==> config.mk <==
export PLATFORM = asap7
export DESIGN_NAME = ram_fifo_ctrl
export DESIGN_NICKNAME = d
export VERILOG_FILES = /design/src/rtl/ram_fifo_pkg.sv /design/src/rtl/ram_fifo_ctrl.sv
export SDC_FILE = /design/constraint.sdc
export NUM_CORES = 1
export LEC_CHECK = 0
export BUFFER_PORTS_ARGS = -buffer_cell BUFx2_ASAP7_75t_R
export CORE_MARGIN = 1.5
export CORE_UTILIZATION = 45
export CORNER = WC
export DETAILED_ROUTE_END_ITERATION = 16
export PLACE_DENSITY_LB_ADDON = 0.3
export RECOVER_POWER = 50
export SLEW_MARGIN = 20
export SYNTH_ARGS = -nofsm -noshare
export SYNTH_HDL_FRONTEND = slang
export SYNTH_SLANG_ARGS = --single-unit
==> constraint.sdc <==
# times in ps, capacitances in fF
create_clock -name clk -period 810 [get_ports clk]
set_clock_uncertainty 5 [all_clocks]
set_input_delay 243 -clock clk [delete_from_list [all_inputs] [get_ports clk]]
set_output_delay 243 -clock clk [all_outputs]
set_load 5 [all_outputs]
==> src/rtl/ram_fifo_pkg.sv <==
// Shared sizing and FSM state type for the RAM-backed FIFO controller.
package ram_fifo_pkg;
  localparam int DATA_W = 16;
  localparam int ADDR_W = 4;
  localparam int DEPTH  = 16;
  localparam int CNT_W  = $clog2(DEPTH + 1);

  typedef enum logic [1:0] {
    ST_IDLE   = 2'd0,
    ST_WR     = 2'd1,
    ST_RD     = 2'd2,
    ST_RD_CAP = 2'd3
  } state_t;
endpackage

==> src/rtl/ram_fifo_ctrl.sv <==
// 16x16 FIFO controller over an external single-port RAM; one request in flight.
// Push takes one WR cycle; pop returns rd_data/rd_valid three edges after acceptance.
module ram_fifo_ctrl
  import ram_fifo_pkg::*;
(
  input  logic              clk,
  input  logic              reset_n,
  input  logic              wr_req,
  input  logic [DATA_W-1:0] wr_data,
  input  logic              rd_req,
  output logic              ready,
  output logic [DATA_W-1:0] rd_data,
  output logic              rd_valid,
  output logic              full,
  output logic              empty,
  output logic [CNT_W-1:0]  count,
  output logic              err_ovf,
  output logic              err_udf,
  output logic              ram_cs,
  output logic              ram_w_en,
  output logic              ram_op_en,
  output logic [ADDR_W-1:0] ram_addr,
  output logic [DATA_W-1:0] ram_data_in,
  input  logic [DATA_W-1:0] ram_data_out
);

  state_t              r_state;
  logic [ADDR_W-1:0]   r_wr_ptr;
  logic [ADDR_W-1:0]   r_rd_ptr;
  logic [CNT_W-1:0]    r_count;
  logic [DATA_W-1:0]   r_rd_data;
  logic                r_rd_valid;
  logic                r_err_ovf;
  logic                r_err_udf;
  logic                r_ram_cs;
  logic                r_ram_w_en;
  logic                r_ram_op_en;
  logic [ADDR_W-1:0]   r_ram_addr;
  logic [DATA_W-1:0]   r_ram_data_in;
  logic                r_cap_wait;

  logic w_idle;
  logic w_full;
  logic w_empty;
  logic w_pop_acc;
  logic w_push_acc;
  logic w_ovf;
  logic w_udf;

  assign w_idle     = (r_state == ST_IDLE);
  assign w_full     = (r_count == CNT_W'(DEPTH));
  assign w_empty    = (r_count == '0);
  // Pop wins over push; a rejected pop does not block a push in the same cycle.
  assign w_pop_acc  = w_idle && rd_req && !w_empty;
  assign w_push_acc = w_idle && wr_req && !w_pop_acc && !w_full;
  assign w_ovf      = w_idle && wr_req && !w_pop_acc && w_full;
  assign w_udf      = w_idle && rd_req && w_empty;

  always_ff @(posedge clk or negedge reset_n) begin
    if (!reset_n) begin
      r_state       <= ST_IDLE;
      r_wr_ptr      <= '0;
      r_rd_ptr      <= '0;
      r_count       <= '0;
      r_rd_data     <= '0;
      r_rd_valid    <= 1'b0;
      r_err_ovf     <= 1'b0;
      r_err_udf     <= 1'b0;
      r_ram_cs      <= 1'b0;
      r_ram_w_en    <= 1'b0;
      r_ram_op_en   <= 1'b0;
      r_ram_addr    <= '0;
      r_ram_data_in <= '0;
      r_cap_wait    <= 1'b0;
    end else begin
      r_rd_valid <= 1'b0;
      r_err_ovf  <= w_ovf;
      r_err_udf  <= w_udf;
      case (r_state)
        ST_IDLE: begin
          if (w_pop_acc) begin
            r_state     <= ST_RD;
            r_ram_cs    <= 1'b1;
            r_ram_op_en <= 1'b1;
            r_ram_addr  <= r_rd_ptr;
          end else if (w_push_acc) begin
            r_state       <= ST_WR;
            r_ram_cs      <= 1'b1;
            r_ram_w_en    <= 1'b1;
            r_ram_addr    <= r_wr_ptr;
            r_ram_data_in <= wr_data;
          end
        end
        ST_WR: begin
          r_state       <= ST_IDLE;
          r_wr_ptr      <= r_wr_ptr + 1'b1;
          r_count       <= r_count + 1'b1;
          r_ram_cs      <= 1'b0;
          r_ram_w_en    <= 1'b0;
          r_ram_addr    <= '0;
          r_ram_data_in <= '0;
        end
        ST_RD: begin
          r_state     <= ST_RD_CAP;
          r_rd_ptr    <= r_rd_ptr + 1'b1;
          r_count     <= r_count - 1'b1;
          r_ram_op_en <= 1'b0;
        end
        ST_RD_CAP: begin
          // chip select stays high so the RAM keeps its read register; capture on the second cycle
          if (!r_cap_wait) begin
            r_cap_wait <= 1'b1;
          end else begin
            r_cap_wait <= 1'b0;
            r_state    <= ST_IDLE;
            r_rd_data  <= ram_data_out;
            r_rd_valid <= 1'b1;
            r_ram_cs   <= 1'b0;
            r_ram_addr <= '0;
          end
        end
        default: begin
          r_state <= ST_IDLE;
        end
      endcase
    end
  end

  assign ready       = w_idle;
  assign full        = w_full;
  assign empty       = w_empty;
  assign count       = r_count;
  assign rd_data     = r_rd_data;
  assign rd_valid    = r_rd_valid;
  assign err_ovf     = r_err_ovf;
  assign err_udf     = r_err_udf;
  assign ram_cs      = r_ram_cs;
  assign ram_w_en    = r_ram_w_en;
  assign ram_op_en   = r_ram_op_en;
  assign ram_addr    = r_ram_addr;
  assign ram_data_in = r_ram_data_in;

endmodule

==> asap7_excerpts/config.mk <==
# Excerpt of asap7/config.mk
# A value set with ?= is a default, which the design's own settings replace.
export DONT_USE_CELLS          = *x1p*_ASAP7* *xp*_ASAP7*
export DONT_USE_CELLS          += SDF* ICG*
export IO_PLACER_H             ?= M4
export IO_PLACER_V             ?= M5
export PLACE_DENSITY ?= 0.60
export MIN_ROUTING_LAYER       ?= M2
export MIN_CLK_ROUTING_LAYER   ?= M4
export MAX_ROUTING_LAYER       ?= M7
==> asap7_excerpts/tech.lef <==
# Excerpt of asap7/lef/asap7_tech_1x_201209.lef
LAYER M1
  TYPE ROUTING ;
  DIRECTION VERTICAL ;
  PITCH 0.036 ;
  WIDTH 0.018 ;
END M1
LAYER M2
  TYPE ROUTING ;
  DIRECTION HORIZONTAL ;
  WIDTH 0.018 ;
  PITCH 0.045 0.036 ;
END M2
LAYER M3
  TYPE ROUTING ;
  DIRECTION VERTICAL ;
  PITCH 0.036 ;
  WIDTH 0.018 ;
END M3
LAYER M4
  TYPE ROUTING ;
  DIRECTION HORIZONTAL ;
  PITCH 0.048 ;
  WIDTH 0.024 ;
END M4
LAYER M5
  TYPE ROUTING ;
  DIRECTION VERTICAL ;
  PITCH 0.048 ;
  WIDTH 0.024 ;
END M5
LAYER M6
  TYPE ROUTING ;
  DIRECTION HORIZONTAL ;
  PITCH 0.064 ;
  WIDTH 0.032 ;
END M6
LAYER M7
  TYPE ROUTING ;
  DIRECTION VERTICAL ;
  PITCH 0.064 ;
  WIDTH 0.032 ;
  TYPE ROUTING ;
  DIRECTION VERTICAL ;
END M7
# Excerpt of asap7/lef/asap7sc7p5t_28_R_1x_220121a.lef
SITE asap7sc7p5t
  CLASS CORE ;
  SIZE 0.054 BY 0.270 ;
END asap7sc7p5t
==> asap7_excerpts/setRC.tcl <==
# Excerpt of asap7/setRC.tcl
# kohm/um and fF/um, for estimates until the routed wires are extracted.
set_layer_rc -layer M2 -resistance 4.62311E-02 -capacitance 1.84542E-01
set_layer_rc -layer M3 -resistance 3.63251E-02 -capacitance 1.53955E-01
set_layer_rc -layer M4 -resistance 2.03083E-02 -capacitance 1.89434E-01
set_layer_rc -layer M5 -resistance 1.93005E-02 -capacitance 1.71593E-01
set_layer_rc -layer M6 -resistance 1.18619E-02 -capacitance 1.76146E-01
set_layer_rc -layer M7 -resistance 1.25311E-02 -capacitance 1.47030E-01
set_wire_rc -signal -resistance 3.23151E-02 -capacitance 1.73323E-01
set_wire_rc -clock -resistance 5.13971E-02 -capacitance 1.44549E-01
==> asap7_excerpts/cells.lib <==
/* Parts of the Liberty data used for synthesis and timing (excerpt, values as in the source).
   Cells: for some kinds of gate, the type with the most total area after synthesis of run 1. It
   also covers part of the worst setup path after layout of run 1. Some of that path's arcs have
   their delay table, with only the index points near the path's slews and loads. All files have the
   units and conditions of the first. Other cells, attributes and tables are omitted. */
/* asap7/lib/NLDM/asap7sc7p5t_AO_RVT_SS_nldm_211120.lib.gz */
library (asap7sc7p5t_AO_RVT_SS_nldm_211120) {
  delay_model : table_lookup;
  capacitive_load_unit (1,ff);
  leakage_power_unit : "1pW";
  time_unit : "1ps";
  voltage_unit : "1V";
  nom_temperature : 100;
  nom_voltage : 0.63;
  operating_conditions (PVT_0P63V_100C) {
    process : 1;
    temperature : 100;
    voltage : 0.63;
  }
  cell (AO32x1_ASAP7_75t_R) {
    area : 0.11664;
    leakage_power () {
      value : 1602.66;
    }
    pin (Y) {
      direction : output;
      function : "(A1 * A2 * A3) + (B1 * B2)";
    }
    pin (A1) {
      direction : input;
      capacitance : 0.466978;
      rise_capacitance : 0.464106;
      fall_capacitance : 0.466978;
    }
    pin (A2) {
      direction : input;
      capacitance : 0.382854;
      rise_capacitance : 0.382854;
      fall_capacitance : 0.380172;
    }
    pin (A3) {
      direction : input;
      capacitance : 0.431154;
      rise_capacitance : 0.431154;
      fall_capacitance : 0.427334;
    }
    pin (B1) {
      direction : input;
      capacitance : 0.415392;
      rise_capacitance : 0.415392;
      fall_capacitance : 0.415157;
    }
    pin (B2) {
      direction : input;
      capacitance : 0.373094;
      rise_capacitance : 0.373094;
      fall_capacitance : 0.368904;
    }
  }
}
/* asap7/lib/NLDM/asap7sc7p5t_INVBUF_RVT_SS_nldm_220122.lib.gz */
library (asap7sc7p5t_INVBUF_RVT_SS_nldm_211120) {
  lu_table_template (delay_template_7x7_x1) {
    variable_1 : input_net_transition;
    variable_2 : total_output_net_capacitance;
  }
  cell (BUFx2_ASAP7_75t_R) {
    area : 0.0729;
    pin (Y) {
      direction : output;
      function : "A";
      timing () {
        related_pin : "A";
        timing_sense : positive_unate;
        timing_type : combinational;
        cell_rise (delay_template_7x7_x1) {
          index_1 ("80, 160, 320");
          index_2 ("2.88, 5.76");
          values ( \
            "52.3365, 62.1418", \
            "66.7068, 76.5867", \
            "86.3696, 96.8407" \
          );
        }
      }
    }
    pin (A) {
      direction : input;
      capacitance : 0.5065;
      rise_capacitance : 0.5065;
      fall_capacitance : 0.506375;
    }
  }
  cell (INVx1_ASAP7_75t_R) {
    area : 0.04374;
    leakage_power () {
      value : 707.158;
    }
    pin (Y) {
      direction : output;
      function : "!A";
    }
    pin (A) {
      direction : input;
      capacitance : 0.578766;
      rise_capacitance : 0.578766;
      fall_capacitance : 0.578112;
    }
  }
}
/* asap7/lib/NLDM/asap7sc7p5t_SEQ_RVT_SS_nldm_220123.lib */
library (asap7sc7p5t_SEQ_RVT_SS_nldm_220123) {
  lu_table_template (delay_template_7x7) {
    variable_1 : input_net_transition;
    variable_2 : total_output_net_capacitance;
  }
  cell (DFFASRHQNx1_ASAP7_75t_R) {
    area : 0.37908;
    leakage_power () {
      value : 4004.39;
    }
    pin (QN) {
      direction : output;
      function : "IQN";
      timing () {
        related_pin : "CLK";
        timing_sense : non_unate;
        timing_type : rising_edge;
        cell_rise (delay_template_7x7) {
          index_1 ("40, 80, 160");
          index_2 ("2.88, 5.76, 11.52");
          values ( \
            "109.524, 131.846, 170.7", \
            "120.426, 142.748, 181.592", \
            "135.837, 158.144, 196.988" \
          );
        }
      }
    }
    pin (CLK) {
      direction : input;
      capacitance : 0.433982;
      rise_capacitance : 0.433982;
      fall_capacitance : 0.433396;
    }
    pin (D) {
      direction : input;
      capacitance : 0.527811;
      rise_capacitance : 0.527811;
      fall_capacitance : 0.521693;
    }
    pin (RESETN) {
      direction : input;
      capacitance : 0.704025;
      rise_capacitance : 0.704025;
      fall_capacitance : 0.701066;
    }
    pin (SETN) {
      direction : input;
      capacitance : 1.02641;
      rise_capacitance : 1.02641;
      fall_capacitance : 1.0259;
    }
    ff (IQN,IQNN) {
      clear : "!SETN";
      clocked_on : "CLK";
      next_state : "!D";
      preset : "!RESETN";
    }
  }
}
/* asap7/lib/NLDM/asap7sc7p5t_SIMPLE_RVT_SS_nldm_211120.lib.gz */
library (asap7sc7p5t_SIMPLE_RVT_SS_nldm_211120) {
  lu_table_template (delay_template_7x7_x1) {
    variable_1 : input_net_transition;
    variable_2 : total_output_net_capacitance;
  }
  cell (AND2x2_ASAP7_75t_R) {
    area : 0.08748;
    leakage_power () {
      value : 2258.46;
    }
    pin (Y) {
      direction : output;
      function : "(A * B)";
    }
    pin (A) {
      direction : input;
      capacitance : 0.447496;
      rise_capacitance : 0.447496;
      fall_capacitance : 0.437154;
    }
    pin (B) {
      direction : input;
      capacitance : 0.490388;
      rise_capacitance : 0.489888;
      fall_capacitance : 0.490388;
    }
  }
  cell (AND5x1_ASAP7_75t_R) {
    area : 0.11664;
    pin (Y) {
      direction : output;
      function : "(A * B * C * D * E)";
      timing () {
        related_pin : "C";
        timing_sense : positive_unate;
        timing_type : combinational;
        cell_rise (delay_template_7x7_x1) {
          index_1 ("80, 160");
          index_2 ("5.76, 11.52");
          values ( \
            "104.149, 141.918", \
            "116.25, 154.541" \
          );
        }
      }
    }
    pin (A) {
      direction : input;
      capacitance : 0.481024;
      rise_capacitance : 0.479277;
      fall_capacitance : 0.481024;
    }
    pin (B) {
      direction : input;
      capacitance : 0.433086;
      rise_capacitance : 0.433086;
      fall_capacitance : 0.423627;
    }
    pin (C) {
      direction : input;
      capacitance : 0.431762;
      rise_capacitance : 0.431762;
      fall_capacitance : 0.420615;
    }
    pin (D) {
      direction : input;
      capacitance : 0.431474;
      rise_capacitance : 0.431474;
      fall_capacitance : 0.420947;
    }
    pin (E) {
      direction : input;
      capacitance : 0.469494;
      rise_capacitance : 0.469494;
      fall_capacitance : 0.456673;
    }
  }
}
; Use of the excerpt's cells after synthesis of run 1
[synth_cell_usage]
columns = cell, n, area_um2
row1 = DFFASRHQNx1, 58, 21.987
row2 = AO32x1, 22, 2.566
row3 = INVx1, 56, 2.449
row4 = AND2x2, 18, 1.575
row5 = BUFx2, 9, 0.656
row6 = other types (25), 101, 10.600
row7 = all cells, 264, 39.833

; Worst setup path after layout of run 1, arc by arc
; With extracted wires. A load is pins plus wire; the timer also models wire resistance, so a delay can differ from the table's value at that load.
[layout_path_start]
kind = reg-to-output
launch_clk_at_ps = 88.3
[layout_arcs]
columns = cell, pins, edges, wire_delay_in_ps, input_transition_ps, load_cap_fF, cell_delay_ps, t_out_ps
row1 = DFFASRHQNx1, CLK to QN, rise to rise, 0.0, 40.4, 4.40, 121.2, 209.4
row2 = AND5x1, C to Y, rise to rise, 0.4, 85.7, 5.27, 101.5, 311.2
row3 = BUFx2, A to Y, rise to rise, 0.9, 90.9, 5.36, 62.3, 374.4
[layout_capture]
t_arrival_ps = 375.3
required_ps = 562.0
path_slack_ps = 186.7

==> results of run 1 <==
## cells by family (layout without fill, tap and decap cells)
group,after synthesis,count (layout),share of synthesized area
adder cells (fa/ha/maj),1,1,0.005124
flip-flops,58,58,0.5520
AND/OR/NAND/NOR,55,55,0.1336
buffers and inverters,85,158,0.1255
AO/OA/AOI/OAI,52,52,0.1343
XOR/XNOR,12,12,0.04832
other,1,58,0.001098
## tightest hold or removal path, stage by stage (launching register included)
cell	delay (ps)
DFFASRHQNx1	82
INVx1	15
AO32x1	30
## state kept, by name (all words and copies together), names as in the netlist, 2 cells and up
register and count:
ram_data_in 16, rd_data 16, count 5, r_rd_ptr 4, r_wr_ptr 4, ram_addr 4, r_state 2
## cells in the final DEF, fill, tap and decap left out, drive strengths merged, types with 3 or more instances in the layout
| cell type | n |
|---|---|
| AND2 | 19 |
| AND3 | 9 |
| AND4 | 3 |
| AO21 | 23 |
| AO32 | 22 |
| BUF | 100 |
| DFFASRHQN | 58 |
| INV | 58 |
| NAND2 | 9 |
| NOR2 | 3 |
| OA21 | 4 |
| OR2 | 5 |
| OR3 | 3 |
| TIEHI | 58 |
| XNOR2 | 8 |
| XOR2 | 4 |
## per-layer routing
| layer | GRT usage | vias to the layer above | part of all wire |
|---|---|---|---|
| M7 | 0 | - | 0 |
| M6 | 0 | 0 | 0 |
| M5 | 0.03261 | 0 | 0.064 |
| M4 | 0.02619 | 60 | 0.094 |
| M3 | 0.1186 | 164 | 0.47 |
| M2 | 0.1400 | 1448 | 0.37 |
| M1 | - | 1022 | - |
## layout make-up
type	instances	area (sq um)
clock buffer	14	1.385
clock inverter	1	0.07290
fill	489	36.96
inverter	57	2.508
multi-input combinational	120	12.55
sequential	58	21.99
tap	68	1.983
tie	58	2.537
timing repair buffer	86	6.269
## Yosys cell counts (all sizes together)
cell type   n  area share
DFFASRHQN  58        0.55
OR3         3      0.0066
NAND3       1      0.0040
INV        57       0.063
BUF        28       0.063
AO21       23       0.051
OA21        4       0.010
OR2         5       0.012
AND2       19       0.043
AND5        1      0.0073
OR4         2      0.0051
AOI21       2      0.0059
FA          1      0.0051
TIEHI       1      0.0011
OAI21       1      0.0029
XNOR2       8       0.032
XOR2        4       0.016
AO32       22       0.064
NOR2        3      0.0081
NAND2       9       0.020
AND3        9       0.020
AND4        3      0.0081
## power groups by stage
stage          sequential [mW]  combinational (mW)  clock [mW]
5_1_grt                  0.126               0.197      0.0479
6_report                 0.124               0.188      0.0449
3_5_place_dp             0.127               0.190           0
3_3_place_gp             0.126               0.188           0
4_1_cts                  0.124               0.191      0.0454
2_1_floorplan            0.121               0.170           0
## worst paths after layout
check / startpoint / to / slack, ps / cells after the start
max: count[2]$_DFFE_PN0P_ / empty / 187 / 2
min: ram_data_in[15]$_DFFE_PN0P_ / ram_data_in[15]$_DFFE_PN0P_ / 94 / 2
max reg2reg: r_state[1]$_DFFE_PN0P_ / count[2]$_DFFE_PN0P_ / 286 / 8
min reg2reg: ram_data_in[15]$_DFFE_PN0P_ / ram_data_in[15]$_DFFE_PN0P_ / 94 / 2
max in group asynchronous: reset_n / count[4]$_DFFE_PN0P_ / 410 / 2
min in group asynchronous: reset_n / rd_data[12]$_DFFE_PN0P_ / 185 / 1
==> run summary, run 1 <==
Vias per Instance: 5.831
Seq/Total Area, Yosys: 0.5520
Comb pwr share: 0.527
Fmax achieved: 1604 MHz
# clock sinks: 58
max-slew violation count: 0
# port buffers: 85
Placed Cells: 447
CP Max Fanout: 6
Net Sw Frac: 0.4139
Netlist cell types: 30
post-cts resize count: 0
aggregate negative setup slack: 0 ps
Root Driver: BUFx2
PnR worst setup slack: 186.7 ps
Setup violations, final: 0
Core Box Area: 86.26 sq um
Die ar.: 154.0 sq um
DR WL M3: 371 microns
post-layout minimum cycle time: 623.3 ps
vias in the first global route: 2600
clock power share: 0.126
DRT antenna net count: 0
Clk Latency, worst-skew pair: 90 ps
row count: 34
setup bufs post-CTS: 0
max_slew headroom: 0.1959
routed len/inst: 1.701 microns
CTS tree: built
delay-heaviest family, CP: flip-flops
via count: 2694
Placed Area: 48.10 sq um
Routed M4 length: 74 microns
Peak VDD IR: 1.859 mV
Synth Instances: 264
final core utilization: 0.5715
CP Capture Type: output pin
area grow syn2layout: 23.75%
Initial Utilization: 0.4618
fraction of layout cells with a size suffix above 1: 0.3629
MaxCap Viol Count: 0
Hold Path Class: reg2reg
first-pass GRT wire length: 1244 microns
GRT Residual Overflow: 0
Num CTS Buffers: 9
endpoints failing hold: 0
worst-margin pin slew: 257.3 ps
Clk pin slew, worst setup/hold paths: 40 ps
Critical Path AT: 375 ps
GPL Wtd Cong: 0.5228
syn_area_per_cell: 0.1509 sq um
Yosys reg bits: 58
largest net degree at the start of global routing: 39
Final HPWL DP: 603.5 microns
Pwr Density: 7238 nW/um^2
total power: 356.8 uW
final wirelength: 786 microns
WL M2: 290 microns
status: finished clean
Buf/Inv on CP: 1
clock buffer depth: 2
Hold Slack: 93.62 ps
crit path kind: reg2out
P_leak: 432.4 nW
Finished Layout Cells: 462
TritonRoute pass-1 iters: 2
DP Worst Slack: 276.5 ps
hold buffer count at cts: 0
Tot GR Track Use: 0.06404
die height: 12.41 microns
final net count: 427
DRC: 0
register share of total power: 0.347
CTS H-tree depth: 3
Internal: 208.7 uW
design area: 49.30 sq um
Yosys warnings: 1
P_sw: 147.7 uW
CP Launch Type: flop
CP Cell Sequence: AND5x1, BUFx2
CP max stage cell: DFFASRHQNx1
I/O pin cnt: 86
diodes inserted: 0
Worst EP required: 562 ps
Die X: 12.41 microns
Max stage delay on crit path: 121 ps
initial detailed-routing violation count: 101
RSZ-0062 raised after global routing: false
mapped cell area: 39.83 sq um
Final period util: 0.7696
(Power assumes the default switching activity.)
==> run 2, diff against run 1 <==
==> constraint.sdc (replaced) <==
# times in ps, capacitances in fF
create_clock -name clk -period 558 [get_ports clk]
set_clock_uncertainty 5 [all_clocks]
set_input_delay 167.4 -clock clk [delete_from_list [all_inputs] [get_ports clk]]
set_output_delay 167.4 -clock clk [all_outputs]
set_load 5 [all_outputs]
==> run summary, run 2 (synthesis results as in run 1) <==
status: finished clean
Worst EP required: 386 ps (-176 ps)
RSZ-0062 raised after global routing: false
commonest non-fill, non-tap cells in the layout: BUFx2, DFFASRHQNx1, TIEHIx1
fraction of layout cells with a size suffix above 1: 0.3797 (+0.01671)
Fmax achieved: 1864 MHz
# clock sinks: 58 (unchanged)
hold buffer count at cts: 0 (unchanged)
post-layout minimum cycle time: 536.5 ps
crit path kind: reg2out
worst hold stages: 2 (unchanged)
Internal: 314.6 uW (+51%)
routed len/inst: 1.694 microns (-0.41%)
Max stage delay on crit path: 116 ps (-5 ps)
CTS H-tree depth: 3 (unchanged)
Root Driver: BUFx2
Tot GR Track Use: 0.06402 (about the same)
P_sw: 217.0 uW (+47%)
Clk pin slew, worst setup/hold paths: 47 ps (+6 ps)
I/O pin cnt: 86 (unchanged)
TritonRoute pass-1 iters: 3 (+1)
CTS tree: built
initial detailed-routing violation count: 92 (-8.9%)
Hold Path Class: in2reg
vias in the first global route: 2581 (-0.73%)
MaxCap Viol Count: 0 (unchanged)
CP Launch Type: flop
Peak VDD IR: 2.718 mV (+46%)
area grow syn2layout: 26.24%
CP Cell Sequence: BUFx2, AND5x2, BUFx3
Comb pwr share: 0.537 (+0.010)
max_slew headroom: 0.3666 (+0.1707)
Finished Layout Cells: 471 (+1.9%)
Vias per Instance: 5.849 (+0.31%)
final core utilization: 0.5830 (+0.01149)
die height: 12.41 microns (unchanged)
CP Max Fanout: 6 (unchanged)
design area: 50.29 sq um (+2.0%)
endpoints failing hold: 0 (unchanged)
clock buffer depth: 2 (unchanged)
Core Box Area: 86.26 sq um (unchanged)
worst-margin pin slew: 202.7 ps (-54.62 ps)
final wirelength: 798 microns (+1.5%)
CP Capture Type: output pin
largest net degree at the start of global routing: 32 (-18%)
GRT Residual Overflow: 0 (unchanged)
aggregate negative setup slack: 0 ps (unchanged)
first-pass GRT wire length: 1239 microns (-0.40%)
Die X: 12.41 microns (unchanged)
diodes inserted: 0 (unchanged)
Net Sw Frac: 0.4079 (-0.006035)
via count: 2755 (+2.3%)
register share of total power: 0.328 (-0.019)
total power: 532.0 uW (+49%)
Clk Latency, worst-skew pair: 93 ps (+3 ps)
Critical Path AT: 364 ps (-11 ps)
Placed Cells: 450 (+0.67%)
Pwr Density: 10580 nW/um^2 (+46%)
Initial Utilization: 0.4618 (unchanged)
Setup violations, final: 0 (unchanged)
DRC: 0 (unchanged)
Die ar.: 154.0 sq um (unchanged)
# port buffers: 85 (unchanged)
clock power share: 0.135 (+0.009)
DRT antenna net count: 0 (unchanged)
row count: 34 (unchanged)
Final HPWL DP: 605.8 microns (+0.38%)
Final period util: 0.9615
GPL Wtd Cong: 0.5162 (-1.3%)
P_leak: 447.4 nW (+3.5%)
commonest non-fill, non-tap cell in the layout: BUFx2
CP max stage cell: DFFASRHQNx1
max-slew violation count: 0 (unchanged)
final net count: 435 (+1.9%)
number of cells on the worst reg-to-reg path: 4 (-4)
Num CTS Buffers: 9 (unchanged)
Placed Area: 48.36 sq um (+0.55%)
==> run 2: per-stage QoR <==
| step | worst slack (ps) | hold WS, ps |
|---|---|---|
| 3_5_place_dp | 115.6 | 94.91 |
| 3_3_place_gp | 120.7 | 94.00 |
| 2_1_floorplan | 122.1 | 99.53 |
| 5_1_grt | 4.300 | 83.70 |
| 4_1_cts | 8.993 | 79.58 |
| 6_report | 21.46 | 91.71 |
==> run 2: final cells by class <==
type                       instances  area (sq um)
sequential                        58         21.99
tap                               68         1.983
fill                             495         35.97
tie                               58         2.537
clock buffer                      16         1.662
multi-input combinational        120         12.73
timing repair buffer              94         6.882
inverter                          57         2.508
==> run 2: final timing paths <==
check	startpoint	end	slack, ps
min in group asynchronous	reset_n	rd_data[8]$_DFFE_PN0P_	97
setup / recovery	count[0]$_DFFE_PN0P_	empty	21
max in group asynchronous	reset_n	r_rd_ptr[3]$_DFFE_PN0P_	255
hold / removal	ram_data_out[6]	rd_data[6]$_DFFE_PN0P_	92
hold reg to reg	ram_data_in[1]$_DFFE_PN0P_	ram_data_in[1]$_DFFE_PN0P_	93
setup reg to reg	r_state[1]$_DFFE_PN0P_	rd_data[9]$_DFFE_PN0P_	106
==> run 2: worst max-delay path, delay by kind of cell (launching register included) <==
family	cells	cell delay, ps
buffers and inverters	2	91
DFF	1	116
and+or+nand+nor	1	62
==> run 2: power groups by stage <==
stage	logic (mW)	registers (mW)	clock network [mW]
floorplan	0.247	0.176	0
global placement	0.280	0.178	0
detailed placement	0.282	0.179	0
CTS	0.283	0.176	0.0725
global route	0.300	0.177	0.0760
finish	0.286	0.175	0.0717
==> run 2: routing by layer <==
| metal | GRT usage | vias up | routed length, microns |
|---|---|---|---|
| M1 | - | 1039 | - |
| M2 | 0.1298 | 1474 | 274 |
| M3 | 0.1257 | 179 | 382 |
| M5 | 0.03154 | 0 | 54 |
| M4 | 0.02881 | 63 | 87 |
| M7 | 0 | - | 0 |
| M6 | 0 | 0 | 0 |
==> run 2: repair_timing <==
| item | in CTS | in global routing |
|---|---|---|
| endpoints found under the setup margin | 0 | 1 |
| setup buffers | 0 | 5 |
| resized for setup | 0 | 2 |
| endpoints found under the hold margin | 0 | 0 |
==> run 3, diff against run 2 <==
==> constraint.sdc (replaced) <==
# times in ps, capacitances in fF
create_clock -name clk -period 558 [get_ports clk]
set_clock_uncertainty 5 [all_clocks]
set_input_delay 27.9 -clock clk [delete_from_list [all_inputs] [get_ports clk]]
set_output_delay 27.9 -clock clk [all_outputs]
set_load 5 [all_outputs]
==> run summary, run 3 (synthesis results as in run 1) <==
post-layout minimum cycle time: 451.9 ps (-84.69 ps)
RSZ-0062 raised after global routing: false
Clk pin slew, worst setup/hold paths: 42 ps (-4 ps)
Final period util: 0.8098 (-0.1518)
aggregate negative setup slack: 0 ps (unchanged)
fraction of layout cells with a size suffix above 1: 0.4845 (+0.1048)
routed len/inst: 1.642 microns (-3.1%)
Peak VDD IR: 2.869 mV (+5.6%)
Tot GR Track Use: 0.07327 (+0.009257)
Placed Cells: 449 (-0.22%)
worst reg2reg setup slack: 106 ps (about the same)
commonest non-fill, non-tap cells in the layout: BUFx2, DFFASRHQNx1, TIEHIx1
Finished Layout Cells: 551 (+17%)
Die X: 12.41 microns (unchanged)
status: finished clean
CP Launch Type: flop
CTS tree: built
Critical Path Source: count[0]$_DFFE_PN0P_
diodes inserted: 0 (unchanged)
number of cells on the worst reg-to-reg path: 4 (unchanged)
Root Driver: BUFx2
die height: 12.41 microns (unchanged)
initial detailed-routing violation count: 89 (-3.3%)
# port buffers: 85 (unchanged)
first-pass GRT wire length: 1413 microns (+14%)
MaxCap Viol Count: 0 (unchanged)
Fmax achieved: 2213 MHz (+19%)
final core utilization: 0.6472 (+0.06423)
via count: 3132 (+14%)
Hold Path Class: in2reg
Critical path destination: ram_addr[1]$_DFFE_PN0P_
final net count: 515 (+18%)
clock buffer depth: 2 (unchanged)
worst hold stages: 4 (+2)
Final HPWL DP: 602.6 microns (-0.53%)
Pwr Density: 9489 nW/um^2 (-10%)
Hold Slack: 8.600 ps (-83.11 ps)
Initial Utilization: 0.4618 (unchanged)
commonest non-fill, non-tap cell in the layout: BUFx2
Setup violations, final: 0 (unchanged)
Core Box Area: 86.26 sq um (unchanged)
CP Capture Type: flop
max-slew violation count: 0 (unchanged)
TritonRoute pass-1 iters: 2 (-1)
Critical Path AT: 512 ps (+148 ps)
GRT Residual Overflow: 0 (unchanged)
Num CTS Buffers: 9 (unchanged)
DRC: 0 (unchanged)
I/O pin cnt: 86 (unchanged)
final wirelength: 905 microns (+13%)
# clock sinks: 58 (unchanged)
CP Max Fanout: 20 (+14)
Reg-to-Reg End: ram_addr[1]$_DFFE_PN0P_
endpoints failing hold: 0 (unchanged)
P_leak: 517.3 nW (+16%)
GPL Wtd Cong: 0.5100 (-1.2%)
vias in the first global route: 2949 (+14%)
Reg-to-Reg Start: count[0]$_DFFE_PN0P_
CTS H-tree depth: 3 (unchanged)
row count: 34 (unchanged)
largest net degree at the start of global routing: 40 (+25%)
area grow syn2layout: 40.15%
Die ar.: 154.0 sq um (unchanged)
DRT antenna net count: 0 (unchanged)
Clk Latency, worst-skew pair: 93 ps (about the same)
Vias per Instance: 5.684 (-2.8%)
Worst EP required: 618 ps (+233 ps)
max_slew headroom: 0.2078 (-0.1588)
crit path kind: reg2reg
worst-margin pin slew: 253.5 ps (+50.82 ps)
## run 3: worst min path at each step
stage | startpoint | end
floorplan | reset_n | count[0]$_DFFE_PN0P_
global route | rd_req | err_udf$_DFF_PN0_
global placement | wr_req | err_ovf$_DFF_PN0_
detailed placement | wr_req | err_ovf$_DFF_PN0_
CTS | ram_data_out[5] | rd_data[5]$_DFFE_PN0P_
finish | ram_data_out[8] | rd_data[8]$_DFFE_PN0P_
## run 3: critical path, cell delays in order (launching register included)
cell,delay (ps)
DFFASRHQNx1,121
AND5x1,110
OA21x2,91
AO21x2,54
AO32x1,42
## run 3: area by class of cell
cell class	count	area, sq um
Fill cell	468	30.43
Sequential cell	58	21.99
Timing Repair Buffer	174	12.68
Multi-Input combinational cell	120	12.63
Tie cell	58	2.537
Inverter	57	2.508
Tap cell	68	1.983
Clock buffer	15	1.429
Clock inverter	1	0.07290
## run 3: timing repair
item | 4_1_cts | 5_1_grt
hold buffers | 72 | 14
setup buffers | 0 | 0
hold endpoints to repair | 73 | 14
endpoints found under the setup margin | 0 | 0
## run 3: routing by layer
metal / up-vias / wire length [microns] / part of all wire / track usage
M7: - / 0 / 0 / 0
M6: 0 / 0 / 0 / 0
M5: 0 / 56 / 0.062 / 0.03423
M3: 223 / 459 / 0.51 / 0.1495
M2: 1645 / 296 / 0.33 / 0.1524
M4: 65 / 92 / 0.10 / 0.02331
M1: 1199 / - / - / -
## run 3: per-stage QoR
stage | setup slack, ps | power, mW | area (sq um)
final | 106.1 | 0.5297 | 55.83
after global routing | 95.43 | 0.5505 | 55.83
after CTS | 118.3 | 0.5313 | 55.07
after detailed placement | 126.4 | 0.4606 | 48.25
after global placement | 131.6 | 0.4575 | 48.25
after floorplan | 122.1 | 0.4227 | 42.33
## run 3: power breakdown
group | switching (mW) | internal, mW | total (mW)
logic | 0.163 | 0.125 | 0.289
registers | 0.0229 | 0.153 | 0.176
clock network | 0.0324 | 0.0324 | 0.0648
total | 0.219 | 0.310 | 0.530
